File: config.mk
export PLATFORM = ihp-sg13g2
export DESIGN_NAME = clk_div_ctrl_flat
export DESIGN_NICKNAME = d
export VERILOG_FILES = /design/src/rtl/clk_div_ctrl_pkg.sv /design/src/rtl/clk_div_ctrl_if.sv /design/src/rtl/clk_div_ctrl_phase_core.sv /design/src/rtl/clk_div_ctrl.sv /design/src/flat_wrapper.sv
export SDC_FILE = /design/constraint.sdc
export NUM_CORES = 1
export LEC_CHECK = 0
export BUFFER_PORTS_ARGS = -buffer_cell sg13g2_buf_2
export CORE_MARGIN = 25
export CORE_UTILIZATION = 40
export CTS_CLUSTER_SIZE = 6
export DETAILED_ROUTE_END_ITERATION = 10
export PLACE_DENSITY_LB_ADDON = 0.12
export SKIP_LAST_GASP = 1
export SLEW_MARGIN = 40
export SYNTH_ARGS = -nofsm -noshare
export SYNTH_HDL_FRONTEND = slang
export SYNTH_SLANG_ARGS = --single-unit
File: constraint.sdc
create_clock -name clk -period 4 [get_ports clk]
set_clock_uncertainty 0.15 [all_clocks]
set_input_delay 0.2 -clock clk [delete_from_list [all_inputs] [get_ports clk]]
set_output_delay 0.2 -clock clk [all_outputs]
set_load 0.05 [all_outputs]
File: src/rtl/clk_div_ctrl_pkg.sv
// rtl/clk_div_ctrl_pkg.sv - shared types and helpers for the clock-divide controller
package clk_div_ctrl_pkg;

    typedef enum logic [1:0] {
        IDLE = 2'd0,
        RUN  = 2'd1,
        PEND = 2'd2,
        STOP = 2'd3
    } div_state_t;

    // A half-period of zero has no meaning; treat it as the fastest legal rate.
    function automatic logic [31:0] clamp_div(input logic [31:0] v);
        return (v == 32'd0) ? 32'd1 : v;
    endfunction

endpackage

File: src/rtl/clk_div_ctrl_if.sv
// rtl/clk_div_ctrl_if.sv - control, config handshake and divided-output bundle
interface clk_div_ctrl_if #(
    parameter int WIDTH = 4
);
    logic             start;
    logic             stop;
    logic             cfg_valid;
    logic [WIDTH-1:0] cfg_div;
    logic             cfg_ready;
    logic             div_out;
    logic             tick;
    logic             running;
    logic [WIDTH-1:0] cur_div;

    modport master (
        output start, stop, cfg_valid, cfg_div,
        input  cfg_ready, div_out, tick, running, cur_div
    );

    modport slave (
        input  start, stop, cfg_valid, cfg_div,
        output cfg_ready, div_out, tick, running, cur_div
    );
endinterface

File: src/rtl/clk_div_ctrl_phase_core.sv
// rtl/clk_div_ctrl_phase_core.sv - phase counter producing the divided level and toggle tick
module div_phase_core #(
    parameter int WIDTH = 4
) (
    input  logic             clk,
    input  logic             rst,
    input  logic             en,
    input  logic             load_n,
    input  logic [WIDTH-1:0] n,
    output logic             div_out,
    output logic             tick,
    output logic             wrap_next
);
    logic [WIDTH-1:0] cnt;

    // Compare one bit wider so cnt+1 can never alias back onto a small n.
    assign wrap_next = (({1'b0, cnt} + (WIDTH+1)'(1)) == {1'b0, n});

    // Count through one phase; toggle and pulse tick on the last cycle of it.
    always_ff @(posedge clk or posedge rst) begin
        if (rst) begin
            cnt     <= '0;
            div_out <= 1'b0;
            tick    <= 1'b0;
        end else if (!en) begin
            cnt     <= '0;
            div_out <= 1'b0;
            tick    <= 1'b0;
        end else if (wrap_next) begin
            cnt     <= '0;
            div_out <= ~div_out;
            tick    <= 1'b1;
        end else begin
            tick    <= 1'b0;
            cnt     <= load_n ? '0 : cnt + WIDTH'(1);
        end
    end
endmodule

File: src/rtl/clk_div_ctrl.sv
// rtl/clk_div_ctrl.sv - start/stop FSM and boundary-safe half-period update for the divider
module clk_div_ctrl
    import clk_div_ctrl_pkg::*;
#(
    parameter int WIDTH = 4,
    parameter int DEF_N = 5
) (
    input  logic          clk,
    input  logic          rst,
    clk_div_ctrl_if.slave bus
);
    localparam logic [1:0] S_IDLE = IDLE;
    localparam logic [1:0] S_RUN  = RUN;
    localparam logic [1:0] S_PEND = PEND;
    localparam logic [1:0] S_STOP = STOP;

    logic [1:0]       state, state_nx;
    logic [WIDTH-1:0] cur_div, cur_nx;
    logic [WIDTH-1:0] pend_div, pend_nx;
    logic             pend_flag, pflag_nx;
    logic             cfg_ready_r, running_r;
    logic             core_en, core_load;
    logic             core_div, core_tick, wrap_next;
    logic             cfg_fire;
    logic [WIDTH-1:0] cfg_clamped;

    assign cfg_fire    = bus.cfg_valid && cfg_ready_r;
    assign cfg_clamped = WIDTH'(clamp_div(32'(bus.cfg_div)));

    div_phase_core #(.WIDTH(WIDTH)) u_core (
        .clk       (clk),
        .rst       (rst),
        .en        (core_en),
        .load_n    (core_load),
        .n         (cur_div),
        .div_out   (core_div),
        .tick      (core_tick),
        .wrap_next (wrap_next)
    );

    // Next-state, counter enable and half-period bookkeeping.
    always_comb begin
        state_nx  = state;
        cur_nx    = cur_div;
        pend_nx   = pend_div;
        pflag_nx  = pend_flag;
        core_en   = (state != S_IDLE);
        core_load = 1'b0;
        case (state)
            S_IDLE: begin
                if (cfg_fire)
                    cur_nx = cfg_clamped;
                if (bus.start && !bus.stop)
                    state_nx = S_RUN;
            end
            S_RUN, S_PEND: begin
                if (state == S_RUN && cfg_fire) begin
                    pend_nx  = cfg_clamped;
                    pflag_nx = 1'b1;
                end
                if (bus.stop) begin
                    // Low level: quit now without a tick. High level ending this
                    // edge: the fall is the last toggle. Otherwise finish the phase.
                    if (!core_div) begin
                        core_en  = 1'b0;
                        state_nx = S_IDLE;
                    end else if (wrap_next) begin
                        state_nx = S_IDLE;
                    end else begin
                        state_nx = S_STOP;
                    end
                end else if (state == S_RUN) begin
                    if (cfg_fire)
                        state_nx = S_PEND;
                end else if (wrap_next) begin
                    cur_nx    = pend_div;
                    pflag_nx  = 1'b0;
                    core_load = 1'b1;
                    state_nx  = S_RUN;
                end
            end
            S_STOP: begin
                if (wrap_next)
                    state_nx = S_IDLE;
            end
            default: state_nx = S_IDLE;
        endcase
        // Any value still pending takes effect on the edge that reaches IDLE.
        if (state != S_IDLE && state_nx == S_IDLE && pflag_nx) begin
            cur_nx   = pend_nx;
            pflag_nx = 1'b0;
        end
    end

    // Controller registers, including the registered handshake and status outputs.
    always_ff @(posedge clk or posedge rst) begin
        if (rst) begin
            state       <= S_IDLE;
            cur_div     <= WIDTH'(DEF_N);
            pend_div    <= '0;
            pend_flag   <= 1'b0;
            cfg_ready_r <= 1'b1;
            running_r   <= 1'b0;
        end else begin
            state       <= state_nx;
            cur_div     <= cur_nx;
            pend_div    <= pend_nx;
            pend_flag   <= pflag_nx;
            cfg_ready_r <= (state_nx == S_IDLE) || (state_nx == S_RUN);
            running_r   <= (state_nx != S_IDLE);
        end
    end

    assign bus.cfg_ready = cfg_ready_r;
    assign bus.running   = running_r;
    assign bus.cur_div   = cur_div;
    assign bus.div_out   = core_div;
    assign bus.tick      = core_tick;
endmodule

File: src/flat_wrapper.sv
// flat-port wrapper written by rule: the top's interface ports become plain ports
module clk_div_ctrl_flat import clk_div_ctrl_pkg::*;
#(
    parameter int WIDTH = 4,
    parameter int DEF_N = 5
)
  (clk, rst, bus_start, bus_stop, bus_cfg_valid, bus_cfg_div, bus_cfg_ready, bus_div_out, bus_tick, bus_running, bus_cur_div);
  clk_div_ctrl_if #(.WIDTH(WIDTH)) bus_i ();
  input  logic clk;
  input  logic rst;
  input wire logic [$bits(bus_i.start)-1:0] bus_start;
  input wire logic [$bits(bus_i.stop)-1:0] bus_stop;
  input wire logic [$bits(bus_i.cfg_valid)-1:0] bus_cfg_valid;
  input wire logic [$bits(bus_i.cfg_div)-1:0] bus_cfg_div;
  output wire logic [$bits(bus_i.cfg_ready)-1:0] bus_cfg_ready;
  output wire logic [$bits(bus_i.div_out)-1:0] bus_div_out;
  output wire logic [$bits(bus_i.tick)-1:0] bus_tick;
  output wire logic [$bits(bus_i.running)-1:0] bus_running;
  output wire logic [$bits(bus_i.cur_div)-1:0] bus_cur_div;
  assign bus_i.start = bus_start;
  assign bus_i.stop = bus_stop;
  assign bus_i.cfg_valid = bus_cfg_valid;
  assign bus_i.cfg_div = bus_cfg_div;
  assign bus_cfg_ready = bus_i.cfg_ready;
  assign bus_div_out = bus_i.div_out;
  assign bus_tick = bus_i.tick;
  assign bus_running = bus_i.running;
  assign bus_cur_div = bus_i.cur_div;
  clk_div_ctrl #(.WIDTH(WIDTH), .DEF_N(DEF_N)) u_core (.clk(clk), .rst(rst), .bus(bus_i));
endmodule
File: ihp-sg13g2_excerpts/config.mk
# Some lines of ihp-sg13g2/config.mk
# A value set with ?= is a default, which the design's own settings replace.
export DONT_USE_CELLS += \
sg13g2_lgcp_1 \
sg13g2_sighold \
sg13g2_slgcp_1 \
sg13g2_dfrbp_2
export IO_PLACER_V ?= Metal2
export IO_PLACER_H ?= Metal3
export CORE_MARGIN ?= 17.5
export PLACE_DENSITY ?= 0.65
export MIN_ROUTING_LAYER    ?= Metal2
export MAX_ROUTING_LAYER    ?= Metal5
File: ihp-sg13g2_excerpts/tech.lef
# Some lines of ihp-sg13g2/lef/sg13g2_tech.lef
LAYER Metal2
  TYPE ROUTING ;
  DIRECTION VERTICAL ;
  PITCH 0.48 ;
  WIDTH 0.20 ;
END Metal2
LAYER Metal3
  TYPE ROUTING ;
  DIRECTION HORIZONTAL ;
  PITCH 0.42 ;
  WIDTH 0.20 ;
END Metal3
LAYER Metal4
  TYPE ROUTING ;
  DIRECTION VERTICAL ;
  PITCH 0.48 ;
  WIDTH 0.20 ;
END Metal4
LAYER Metal5
  TYPE ROUTING ;
  DIRECTION HORIZONTAL ;
  PITCH 0.42 ;
  WIDTH 0.20 ;
END Metal5
# Some lines of ihp-sg13g2/lef/sg13g2_stdcell.lef
SITE CoreSite
  CLASS CORE ;
  SIZE 0.48 BY 3.78 ;
END CoreSite
File: ihp-sg13g2_excerpts/setRC.tcl
# Some lines of ihp-sg13g2/setRC.tcl
# Resistance in kohm and capacitance in pF, per um of wire. Final timing uses extracted values instead.
set_layer_rc -layer Metal2 -resistance 2.53519E-03 -capacitance 1.69121E-04
set_layer_rc -layer Metal3 -resistance 1.54329E-03 -capacitance 1.82832E-04
set_layer_rc -layer Metal4 -resistance 6.31424E-04 -capacitance 1.66454E-04
set_layer_rc -layer Metal5 -resistance 6.84051E-04 -capacitance 8.57431E-05
set_wire_rc -signal -resistance 2.07259E-03 -capacitance 1.73072E-04
set_wire_rc -clock -resistance 2.48603E-03 -capacitance 1.44812E-04
File: ihp-sg13g2_excerpts/cells.lib
/* An excerpt, not the whole library; the values are those that the flow read. It holds, for a
   selection of cell families, the type with the most total area after synthesis. Some cells of the
   worst setup path after layout are included. Some of that path's arcs have their delay table, in
   full. Where several tables fit an arc's edges, the slowest sets its delay; tables that set no
   delay on this path are left out. Further tables are examples, with their first few index points
   only. Other cells, attributes and tables are omitted. */
/* ihp-sg13g2/lib/sg13g2_stdcell_typ_1p20V_25C.lib */
library (sg13g2_stdcell_typ_1p20V_25C) {
  delay_model : table_lookup;
  capacitive_load_unit (1,pf);
  leakage_power_unit : "1pW";
  time_unit : "1ns";
  voltage_unit : "1V";
  input_threshold_pct_fall : 50;
  input_threshold_pct_rise : 50;
  nom_temperature : 25;
  nom_voltage : 1.2;
  output_threshold_pct_fall : 50;
  output_threshold_pct_rise : 50;
  slew_lower_threshold_pct_fall : 20;
  slew_lower_threshold_pct_rise : 20;
  slew_upper_threshold_pct_fall : 80;
  slew_upper_threshold_pct_rise : 80;
  operating_conditions (sg13g2_stdcell_typ_1p20V_25C) {
    process : 1;
    temperature : 25;
    voltage : 1.2;
  }
  lu_table_template (TIMING_DELAY_7x7ds1) {
    variable_1 : input_net_transition;
    variable_2 : total_output_net_capacitance;
  }
  power_lut_template (passive_POWER_7x1ds1) {
    variable_1 : input_transition_time;
  }
  cell (sg13g2_a21o_1) {
    area : 12.7008;
    cell_leakage_power : 158.296;
    pin (X) {
      direction : "output";
      function : "((A1*A2)+B1)";
    }
    pin (A1) {
      direction : "input";
      capacitance : 0.00271758;
      rise_capacitance : 0.00270998;
      fall_capacitance : 0.00272519;
    }
    pin (A2) {
      direction : "input";
      capacitance : 0.00280734;
      rise_capacitance : 0.00285139;
      fall_capacitance : 0.00276328;
    }
    pin (B1) {
      direction : "input";
      capacitance : 0.00263163;
      rise_capacitance : 0.00269596;
      fall_capacitance : 0.00256731;
    }
  }
  cell (sg13g2_dfrbpq_1) {
    area : 48.9888;
    cell_leakage_power : 510.516;
    pin (Q) {
      direction : "output";
      function : "IQ";
    }
    pin (CLK) {
      direction : "input";
      capacitance : 0.00276968;
      rise_capacitance : 0.00296935;
      fall_capacitance : 0.00253673;
      internal_power () {
        rise_power (passive_POWER_7x1ds1) {
          index_1 ("0.0186, 0.0966, 0.174");
          values ( \
            "0.0110468, 0.0106605, 0.0106869" \
          );
        }
      }
    }
    pin (D) {
      direction : "input";
      capacitance : 0.00141962;
      rise_capacitance : 0.00140953;
      fall_capacitance : 0.00142972;
    }
    pin (RESET_B) {
      direction : "input";
      capacitance : 0.00508666;
      rise_capacitance : 0.00509659;
      fall_capacitance : 0.00507838;
    }
    ff (IQ,IQN) {
      clear : "RESET_B'";
      clocked_on : "CLK";
      next_state : "D";
    }
  }
  cell (sg13g2_mux2_1) {
    area : 18.144;
    pin (X) {
      direction : "output";
      function : "(!S*A0)+(S*A1)";
      timing () {
        related_pin : "S";
        timing_sense : negative_unate;
        timing_type : combinational;
        when : "(A0 * !A1)";
        cell_fall (TIMING_DELAY_7x7ds1) {
          index_1 ("0.0186, 0.0966, 0.174, 0.3294, 0.6408, 1.263, 2.5074");
          index_2 ("0.001, 0.0234, 0.039, 0.0648, 0.108, 0.18, 0.3");
          values ( \
            "0.138607, 0.204684, 0.240811, 0.299048, 0.395457, 0.555442, 0.821987", \
            "0.171992, 0.237997, 0.274246, 0.332492, 0.428918, 0.58914, 0.855724", \
            "0.193266, 0.259153, 0.295551, 0.353757, 0.450214, 0.610351, 0.876965", \
            "0.223782, 0.289763, 0.326061, 0.384371, 0.480781, 0.640974, 0.90745", \
            "0.268417, 0.334422, 0.370815, 0.429111, 0.525507, 0.685743, 0.952196", \
            "0.330238, 0.396961, 0.433315, 0.491585, 0.588106, 0.748273, 1.01484", \
            "0.412935, 0.481315, 0.517845, 0.576458, 0.672935, 0.833431, 1.0999" \
          );
        }
      }
    }
    pin (A0) {
      direction : "input";
      capacitance : 0.00278055;
      rise_capacitance : 0.00282301;
      fall_capacitance : 0.00273808;
    }
    pin (A1) {
      direction : "input";
      capacitance : 0.00288461;
      rise_capacitance : 0.0029269;
      fall_capacitance : 0.00284232;
    }
    pin (S) {
      direction : "input";
      capacitance : 0.00505031;
      rise_capacitance : 0.00509659;
      fall_capacitance : 0.00500403;
    }
  }
  cell (sg13g2_mux2_2) {
    area : 19.9584;
    cell_leakage_power : 309.292;
    pin (X) {
      direction : "output";
      function : "(!S*A0)+(S*A1)";
    }
    pin (A0) {
      direction : "input";
      capacitance : 0.00277208;
      rise_capacitance : 0.00281155;
      fall_capacitance : 0.0027326;
    }
    pin (A1) {
      direction : "input";
      capacitance : 0.00287527;
      rise_capacitance : 0.00291488;
      fall_capacitance : 0.00283566;
    }
    pin (S) {
      direction : "input";
      capacitance : 0.00504218;
      rise_capacitance : 0.0050886;
      fall_capacitance : 0.00499575;
    }
  }
  cell (sg13g2_nor4_2) {
    area : 21.7728;
    pin (Y) {
      direction : "output";
      function : "!(A+B+C+D)";
      timing () {
        related_pin : "B";
        timing_sense : negative_unate;
        timing_type : combinational;
        cell_rise (TIMING_DELAY_7x7ds1) {
          index_1 ("0.0186, 0.0966, 0.174, 0.3294, 0.6408, 1.263, 2.5074");
          index_2 ("0.001, 0.0468, 0.078, 0.1296, 0.216, 0.36, 0.6");
          values ( \
            "0.106402, 0.381209, 0.565723, 0.870422, 1.38039, 2.23012, 3.64633", \
            "0.131772, 0.407908, 0.592791, 0.898184, 1.40872, 2.25888, 3.6756", \
            "0.148284, 0.429142, 0.614416, 0.91995, 1.43094, 2.28123, 3.69725", \
            "0.171035, 0.469407, 0.655678, 0.961455, 1.47611, 2.32276, 3.73989", \
            "0.198486, 0.541047, 0.735455, 1.04524, 1.55715, 2.40812, 3.82583", \
            "0.229612, 0.652975, 0.869757, 1.19948, 1.724, 2.5772, 3.99471", \
            "0.283305, 0.82364, 1.08197, 1.45514, 2.02385, 2.90841, 4.33699" \
          );
        }
      }
    }
    pin (A) {
      direction : "input";
      capacitance : 0.00575888;
      rise_capacitance : 0.00569235;
      fall_capacitance : 0.0058254;
    }
    pin (B) {
      direction : "input";
      capacitance : 0.00571716;
      rise_capacitance : 0.00569981;
      fall_capacitance : 0.0057345;
    }
    pin (C) {
      direction : "input";
      capacitance : 0.00567206;
      rise_capacitance : 0.00570015;
      fall_capacitance : 0.00564397;
    }
    pin (D) {
      direction : "input";
      capacitance : 0.00553397;
      rise_capacitance : 0.00571868;
      fall_capacitance : 0.00534926;
    }
  }
}
======== After elaboration in Yosys (flattened, before gate mapping) ========
Cells that the tools add are included.
operators by class
  add/subtract/negate cells ............... 2
  equal/unequal tests ..................... 10
  multiplexer cells ....................... 37
  bitwise gates (word level) .............. 1
  reductions and logical operators ........ 15
operators with widths
  kind                   number
  $mux W4                11
  $mux W1                16
  $mux W2                8
  $pmux W4 S2            1
  $ne A3 B2 Y1 const B   2
  $pmux W2 S3            1
  $add A4 B1 Y5 const B  1
  $eq A5 B4 Y1           1
  $logic_and A1 B1 Y1    5
  $reduce_and A5 Y1      1
  $add A4 B1 Y4 const B  1
  $eq A2 B1 Y1 const B   2
  $eq A2 B2 Y1 const B   2
  $logic_not A2 Y1       2
  $logic_not A4 Y1       1
  $reduce_bool A2 Y1     2
  $ne A3 B1 Y1 const B   1
  $ne A3 B3 Y1 const B   1
  $reduce_bool A3 Y1     1
  $ne A2 B1 Y1 const B   1
  $reduce_or A2 Y1       1
  $logic_not A1 Y1       1
  $logic_or A1 B1 Y1     1
  $not A1 Y1             1
word-level totals
  register bits ........................... 19
  input port bits ......................... 9
  output and inout bits ................... 8
  logic and storage cells ................. 74

======== Logic depth before layout (Yosys ltp) ========
  word-level depth ........................ 11
  depth in mapped cells ................... 7
  depth with buffers taken out ............ 6

======== Cells and area by module ========
A second synthesis with hierarchy kept.
second synthesis, totals
  cell total of the unflattened synthesis .. 115
  area, all modules ....................... 1983.1 um2
modules (own cells, without submodules)
  module          instances  cells each  area an instance (um2)  sequential area each (um2)
  clk_div_ctrl    1          80          1384.4                  636.9
  div_phase_core  1          35          598.8                   293.9

======== Worst setup path before layout ========
No wires, ideal clock.
  kind .................................... reg2reg
  start ................................... register u_core.cur_div[1], in the netlist u_core.bus.cur_div[1]
  end ..................................... register u_core.cur_div[1], in the netlist u_core.bus.cur_div[1]
  setup time .............................. 122 ps
  data arrival time ....................... 1362 ps
  required time ........................... 3728 ps
  slack ................................... 2366 ps
  stages on the path, launching flop included .. 8
  path buffers ............................ 1
  clock period less this slack ............ 1634 ps
  cells stage by stage .................... dfrbpq_1 > or3_1 > a221oi_1 > or3_1 > buf_8 > a21o_1 > nor4_2 > mux2_1
on the way
  cells in the longest elaborated chain, start to end .. 10
  elaborated cells between the ends (all ways) .. 22
  classes of those cells .................. eq/ne (5); mux (12); reduce/logical (5)
RTL lines
  item                                                         RTL line                                source
  from (decl)                                                  clk_div_ctrl.sv:18                      logic [WIDTH-1:0] cur_div, cur_nx;
  from (signal assigned)                                       clk_div_ctrl.sv:99                      cur_div <= WIDTH'(DEF_N);
  from (signal assigned)                                       clk_div_ctrl.sv:106                     cur_div <= cur_nx;
  $eq A5 B4 Y1 *                                               clk_div_ctrl_phase_core.sv:17           assign wrap_next = (({1'b0, cnt} + (WIDTH+1)'(1)) == {1'b0, n});
  $mux W2, on equally long branches                            clk_div_ctrl.sv:75, clk_div_ctrl.sv:67
  $mux W2, on equally long branches                            clk_div_ctrl.sv:72, clk_div_ctrl.sv:64
  $mux W2                                                      clk_div_ctrl.sv:61                      if (bus.stop) begin
  $pmux W2 S3                                                  clk_div_ctrl.sv:49                      case (state)
  $logic_not A2 Y1                                             clk_div_ctrl.sv:89                      if (state != S_IDLE && state_nx == S_IDLE && pflag_nx) begin
  $logic_and A1 B1 Y1 (2 in series)                            clk_div_ctrl.sv:89
  $ne A3 B3 Y1 (no source line), or another cell as far along  --
  $reduce_and A5 Y1 (no source line)                           --
Mark *: on every way between the ends. The rest lies on a longest branch, timed or not.
A chain may end at the register's enable or synchronous reset.

======== Worst setup path in the final report ========
  start ................................... register u_core.u_core.cnt[0]
  end ..................................... register u_core.cur_div[1], in the netlist u_core.bus.cur_div[1]
on the way
  cells in the longest elaborated chain, start to end .. 11
  elaborated cells between the ends (all ways) .. 23
  classes of those cells .................. add/sub (1); eq/ne (5); mux (12); reduce/logical (5)
RTL lines
  item                                                         RTL line                                source
  from (decl)                                                  clk_div_ctrl_phase_core.sv:14           logic [WIDTH-1:0] cnt;
  from (signal assigned)                                       clk_div_ctrl_phase_core.sv:35           cnt <= load_n ? '0 : cnt + WIDTH'(1);
  $add A4 B1 Y5 *                                              clk_div_ctrl_phase_core.sv:17
  $eq A5 B4 Y1 *                                               clk_div_ctrl_phase_core.sv:17
  $mux W2, on equally long branches                            clk_div_ctrl.sv:75, clk_div_ctrl.sv:67
  $mux W2, on equally long branches                            clk_div_ctrl.sv:72, clk_div_ctrl.sv:64
  $mux W2                                                      clk_div_ctrl.sv:61
  $pmux W2 S3                                                  clk_div_ctrl.sv:49
  $logic_not A2 Y1                                             clk_div_ctrl.sv:89
  $logic_and A1 B1 Y1 (2 in series)                            clk_div_ctrl.sv:89
  $ne A3 B3 Y1 (no source line), or another cell as far along  --
  $reduce_and A5 Y1 (no source line)                           --
Marked as above.

======== Cells and area after synthesis, for the excerpt's cell types ========
instances and area
  cell              number  area (um2)
  dfrbpq_1          19      930.8
  mux2_2            9       179.6
  mux2_1            5       90.7
  a21o_1            6       76.2
  nor4_2            1       21.8
  other types (23)  80      794.7
  total             120     2093.8

======== Worst setup path after layout, arc by arc ========
Extracted parasitics: loads include the wires, and delays are computed at the effective capacitance, not at the whole load.
launch
  kind .................................... reg2reg
  launch clock arrival .................... 0.1849 ns
arc by arc
  cell      arc       transitions   wire delay to the input (ns)  input transition (ns)  fanout  load capacitance (pF)  arc delay (ns)  output arrival (ns)
  dfrbpq_1  CLK to Q  rise to fall  0.0000                        0.0374                 8       0.0350                 0.2436          0.4285
  or3_1     A to X    fall to fall  0.0006                        0.1126                 1       0.0044                 0.1754          0.6045
  a221oi_1  A2 to Y   fall to rise  0.0000                        0.0379                 1       0.0046                 0.1585          0.7630
  or3_1     A to X    rise to rise  0.0000                        0.1262                 4       0.0197                 0.1730          0.9361
  buf_1     A to X    rise to rise  0.0006                        0.0898                 6       0.0291                 0.1621          1.0988
  a21oi_2   A1 to Y   rise to fall  0.0003                        0.1247                 3       0.0160                 0.1090          1.2081
  nor4_2    B to Y    fall to rise  0.0000                        0.0783                 4       0.0238                 0.2630          1.4712
  mux2_1    S to X    rise to fall  0.0002                        0.2506                 1       0.0020                 0.2111          1.6825
end of the path
  data arrival time ....................... 1.6825 ns
  required time ........................... 3.9222 ns
  slack ................................... 2.2396 ns

==> run summary <==
The tools report the yosys synthesis warning count as 1. The run gives 0 as the final count of pins violating max slew. Sorting the synthesized cells by area gives the leading types as sg13g2_dfrbpq_1 44%, sg13g2_mux2_2 8.6%, sg13g2_mux2_1 4.3%. Counting buffers and inverters, the worst setup path is 7 cells deep. The tools report the clock root buffer as sg13g2_buf_4.

The portion of synthesized cell area occupied by the leading cell type was 0.4445; the minimum period implied by the final worst setup slack was 1.760 ns. After detailed routing, the wire length on Metal2 is 1.863 mm. The run gives 0 as the total DRC errors in the routed layout. Across the VDD grid, the largest voltage drop is 1.696 mV.

The stage delay of the slowest cell on the critical path came out at 0.26 ns. The y dimension of the die was 122.4 um; the number of register bits inferred by synthesis was 19. The tools report the starting density of the core as 0.4303. The number of cells on the worst reg-to-reg path is 7.

The area share of xor/xnor cells in the synthesized design works out to 0.04853. The fraction of the mapped netlist area in compound gates was 0.1066. Cell internal power was estimated by the tool at 603.5 uW.

On the critical path, the stage with the largest delay is an instance of sg13g2_nor4_2. Setup repair after global routing left no endpoint under its margin. Detailed placement finished with a half-perimeter wire length of 2.857 mm. For the clock latency on the worst-skew pair, the log shows 0.19 ns. Dividing total power by cell area gives a power density of 394.6 nW/um2. The count of buffers inserted at the top-level ports is 16. The run finished with clean final reports. The logs give 0 for the total congestion overflow after global routing and 0 for the final antenna-violating net count. Broken down by cell family, the worst path's largest delay share belongs to simple AND/OR/NAND/NOR gates. The run gives 0.099 as the clock share of power.

For the row count, the log shows 18. The floorplan step defined a die boundary enclosing 14970 um2. By count the netlist is led by 19 x sg13g2_dfrbpq_1, 9 x sg13g2_mux2_2, 8 x sg13g2_and2_1, 8 x sg13g2_inv_1, 8 x sg13g2_nor2_1.

Counting stages on the worst path, the most repeated cell is sg13g2_or3_1. Part of the total power dissipated in combinational logic: 0.438. For the aggregate global-route resource usage, the log shows 0.03604.

Data on the critical path arrives at its endpoint at 1.68 ns. Combinational family with the most area after synthesis: simple AND/OR/NAND/NOR gates. The run gives 0 as the post-CTS setup repair buffer count. The tightest min-delay check is of the primary input to flop type. The endpoint required time on the critical path came out at 3.92 ns. Entering global routing, the biggest net connects 9 pins.

The first global-routing pass estimated 5.608 mm of wire. The power dissipated by switching net loads was 300.7 uW. The per-cell routed wire length is 24.84 um. After clock tree synthesis, the clock-pin slew on the worst setup and hold paths is 0.04 ns.

The leakage power is 170.5 nW, and the detail-routed via count per cell is 6.208. For this run, the post-layout net count is 154. The actual transition at the worst max-transition pin works out to 0.2770 ns. The layout has 296 filler cells.

The endpoint of the lowest-slack register-to-register path was u_core.bus.cur_div[1]. The number of well taps is 0. The worst setup path is of the flop to flop kind. The number of hold buffers added after CTS was 0. The pre-antenna-repair detailed-routing pass consisted of 4 iterations. Summing all multi-input logic gate instances after layout gives 1058 um2. Max-cap violations in this run came to 0.

Fraction of synthesized area in multiplexers: 0.1291. The top fanout value on the critical path came out at 8. In this run the cell area of the synthesized design comes to 2094 um2.

The peak clock frequency supported by timing was 0.5681 GHz. TritonCTS built the clock tree. The logs give 0 for the final antenna diode count and 28 for the distinct cell type count after synthesis. Worst setup path endpoint: u_core.bus.cur_div[1].

The power share of the sequential group was 0.462. The tools report the amount of wire on Metal3 after detailed routing as 1.600 mm. For this block, the via count after detailed routing is 894. Clock sink count: 19. The kind of end point of the critical path is a flop. The growth of design area from synthesis to finish is 9.446%.

In the detailed route, the total length drawn on Metal4 is 113 um. The worst hold path passes through 2 cells. The floorplan step set the die width to 122.4 um.

Largest area contributor in the netlist: sg13g2_dfrbpq_1. The logs give 2.24 ns for the setup slack of the worst register-to-register path and 2292 um2 for the cell area after layout. In the final timing run, aggregate negative setup slack is 0 ns.

By instance count, the leading cell after synthesis is sg13g2_dfrbpq_1. The final layout contains routed wiring with a total length of 3.577 mm. The first routing iteration left 29 violations.

When the netlist entered floorplanning its net count stood at 129. The beginning of the worst register-to-register path was u_core.u_core.cnt[0]. The instance area at placement is 2214 um2, and the core footprint is 4866 um2.

The tools report the max-slew headroom at the worst pin as 0.8895. The H-tree was split into 2 levels. The final worst-path cycle share came out at 0.4401. Number of setup violations in the final report: 0.

The tools report the number of buffers created by CTS as 5. The start point of the critical path was u_core.u_core.cnt[0]. The sequential area share after synthesis came out at 0.4445. STA classifies the critical path startpoint as a flop. The number of instances in the synthesized netlist is 120, and the boundary pin count is 17. The number of buffer and inverter instances along the worst setup path works out to 1.

Summing internal, switching and leakage power gives 904.4 uW. The number of endpoints with negative hold slack in the final report is 0. The number of global-route vias before repair came out at 931. The congestion estimate from routability-driven global placement came to 0.4572.

The simple-gate share of the synthesized area was 0.2210; the number of antenna violations at the first check in global routing was 0. No sink is reached through more buffers than the 2 on the longest clock path. The switching power share of the total is 0.3325. In the synthesized netlist the dominant register cell turns out to be sg13g2_dfrbpq_1.

Proportion of layout cells with a drive suffix above 1: 0.2431. Across the whole layout, storage elements account for 930.8 um2. Post-cts gate resize count: 0. The max-fanout violation count is 0. The highest signal layer in the routed design is Metal4.

The signal on the critical path passes through or3_1, a221oi_1, or3_1, buf_1, a21oi_2, nor4_2, mux2_1. After synthesis, the mean cell area works out to 17.45 um2.
## cells by family after synthesis
family / Yosys count
DFF: 19
buffers and inverters: 11
muxes: 14
and+or+nand+nor: 50
AOI/OAI and AO/OA: 19
xor gates and xnor gates: 7
## how the worst min path moves through the flow
stage	start	to	slack, ns
after floorplan	u_core.pend_div[0]	u_core.pend_div[0]	0.13
after global placement	u_core.pend_div[0]	u_core.pend_div[0]	0.16
after detailed placement	u_core.pend_div[0]	u_core.pend_div[0]	0.16
after CTS	bus_cfg_div[1]	u_core.pend_div[1]	0.09
after global routing	bus_cfg_div[1]	u_core.pend_div[1]	0.09
final	bus_cfg_div[1]	u_core.pend_div[1]	0.09
## flip-flops by register name, summed over array words and instances, names as in the netlist
name                   count
u_core.bus.running         1
u_core.state               2
u_core.bus.cfg_ready       1
u_core.pend_div            4
u_core.u_core.cnt          4
u_core.u_core.div_out      1
u_core.u_core.tick         1
u_core.pend_flag           1
u_core.bus.cur_div         4
## worst reg2reg max path, stage delays in order, from the launching register on
cell and delay (ns):
sg13g2_dfrbpq_1 0.24, sg13g2_or3_1 0.18, sg13g2_a221oi_1 0.16, sg13g2_or3_1 0.17
sg13g2_buf_1 0.16, sg13g2_a21oi_2 0.11, sg13g2_nor4_2 0.26, sg13g2_mux2_1 0.21
## metal layers
metal   vias to the layer above  global-route usage
Metal5                        -                   0
Metal4                        0            0.003539
Metal3                       18             0.05859
Metal2                      400             0.08559
Metal1                      476                   -
## stage by stage
step	utilization	std cells	hold slack [ns]	worst slack, ns
global placement	0.4549	138	0.1592	2.259
finish	0.4709	144	0.09073	2.240
detailed placement	0.4549	138	0.1569	2.239
CTS	0.4709	144	0.08720	2.229
floorplan	-	120	0.1313	2.366
global route	0.4709	144	0.08693	2.117
## power by group through the flow
stage | combinational, mW | clock (mW) | sequential (mW)
global route | 0.437 | 0.101 | 0.426
detailed placement | 0.396 | 0 | 0.423
finish | 0.396 | 0.0900 | 0.418
CTS | 0.400 | 0.0940 | 0.419
global placement | 0.395 | 0 | 0.421
floorplan | 0.307 | 0 | 0.444
## cell usage in the layout (no fill, tap or decap), drive strengths merged
cell / Yosys / routed
nand3: 3 / 3
a21oi: 4 / 4
or3: 2 / 2
mux2: 14 / 14
nand2: 7 / 7
inv: 8 / 9
nor3: 3 / 3
or2: 3 / 3
dfrbpq: 19 / 19
nand2b: 4 / 4
nor2b: 7 / 7
xnor2: 5 / 5
buf: 3 / 26
a22oi: 1 / 1
and2: 8 / 8
and4: 1 / 1
a21o: 6 / 6
nor4: 3 / 3
o21ai: 5 / 5
xor2: 2 / 2
a221oi: 3 / 3
nor2: 8 / 8
and3: 1 / 1
## final cells by class
type	instances	share of cell area
flip-flops and latches	19	0.4062
multi-input cells	90	0.4616
clock buffers	5	0.03167
repair buffers	21	0.07918
inverters	8	0.01900
clock inverters	1	0.002375
No activity file was read; power rests on OpenSTA's default activity.
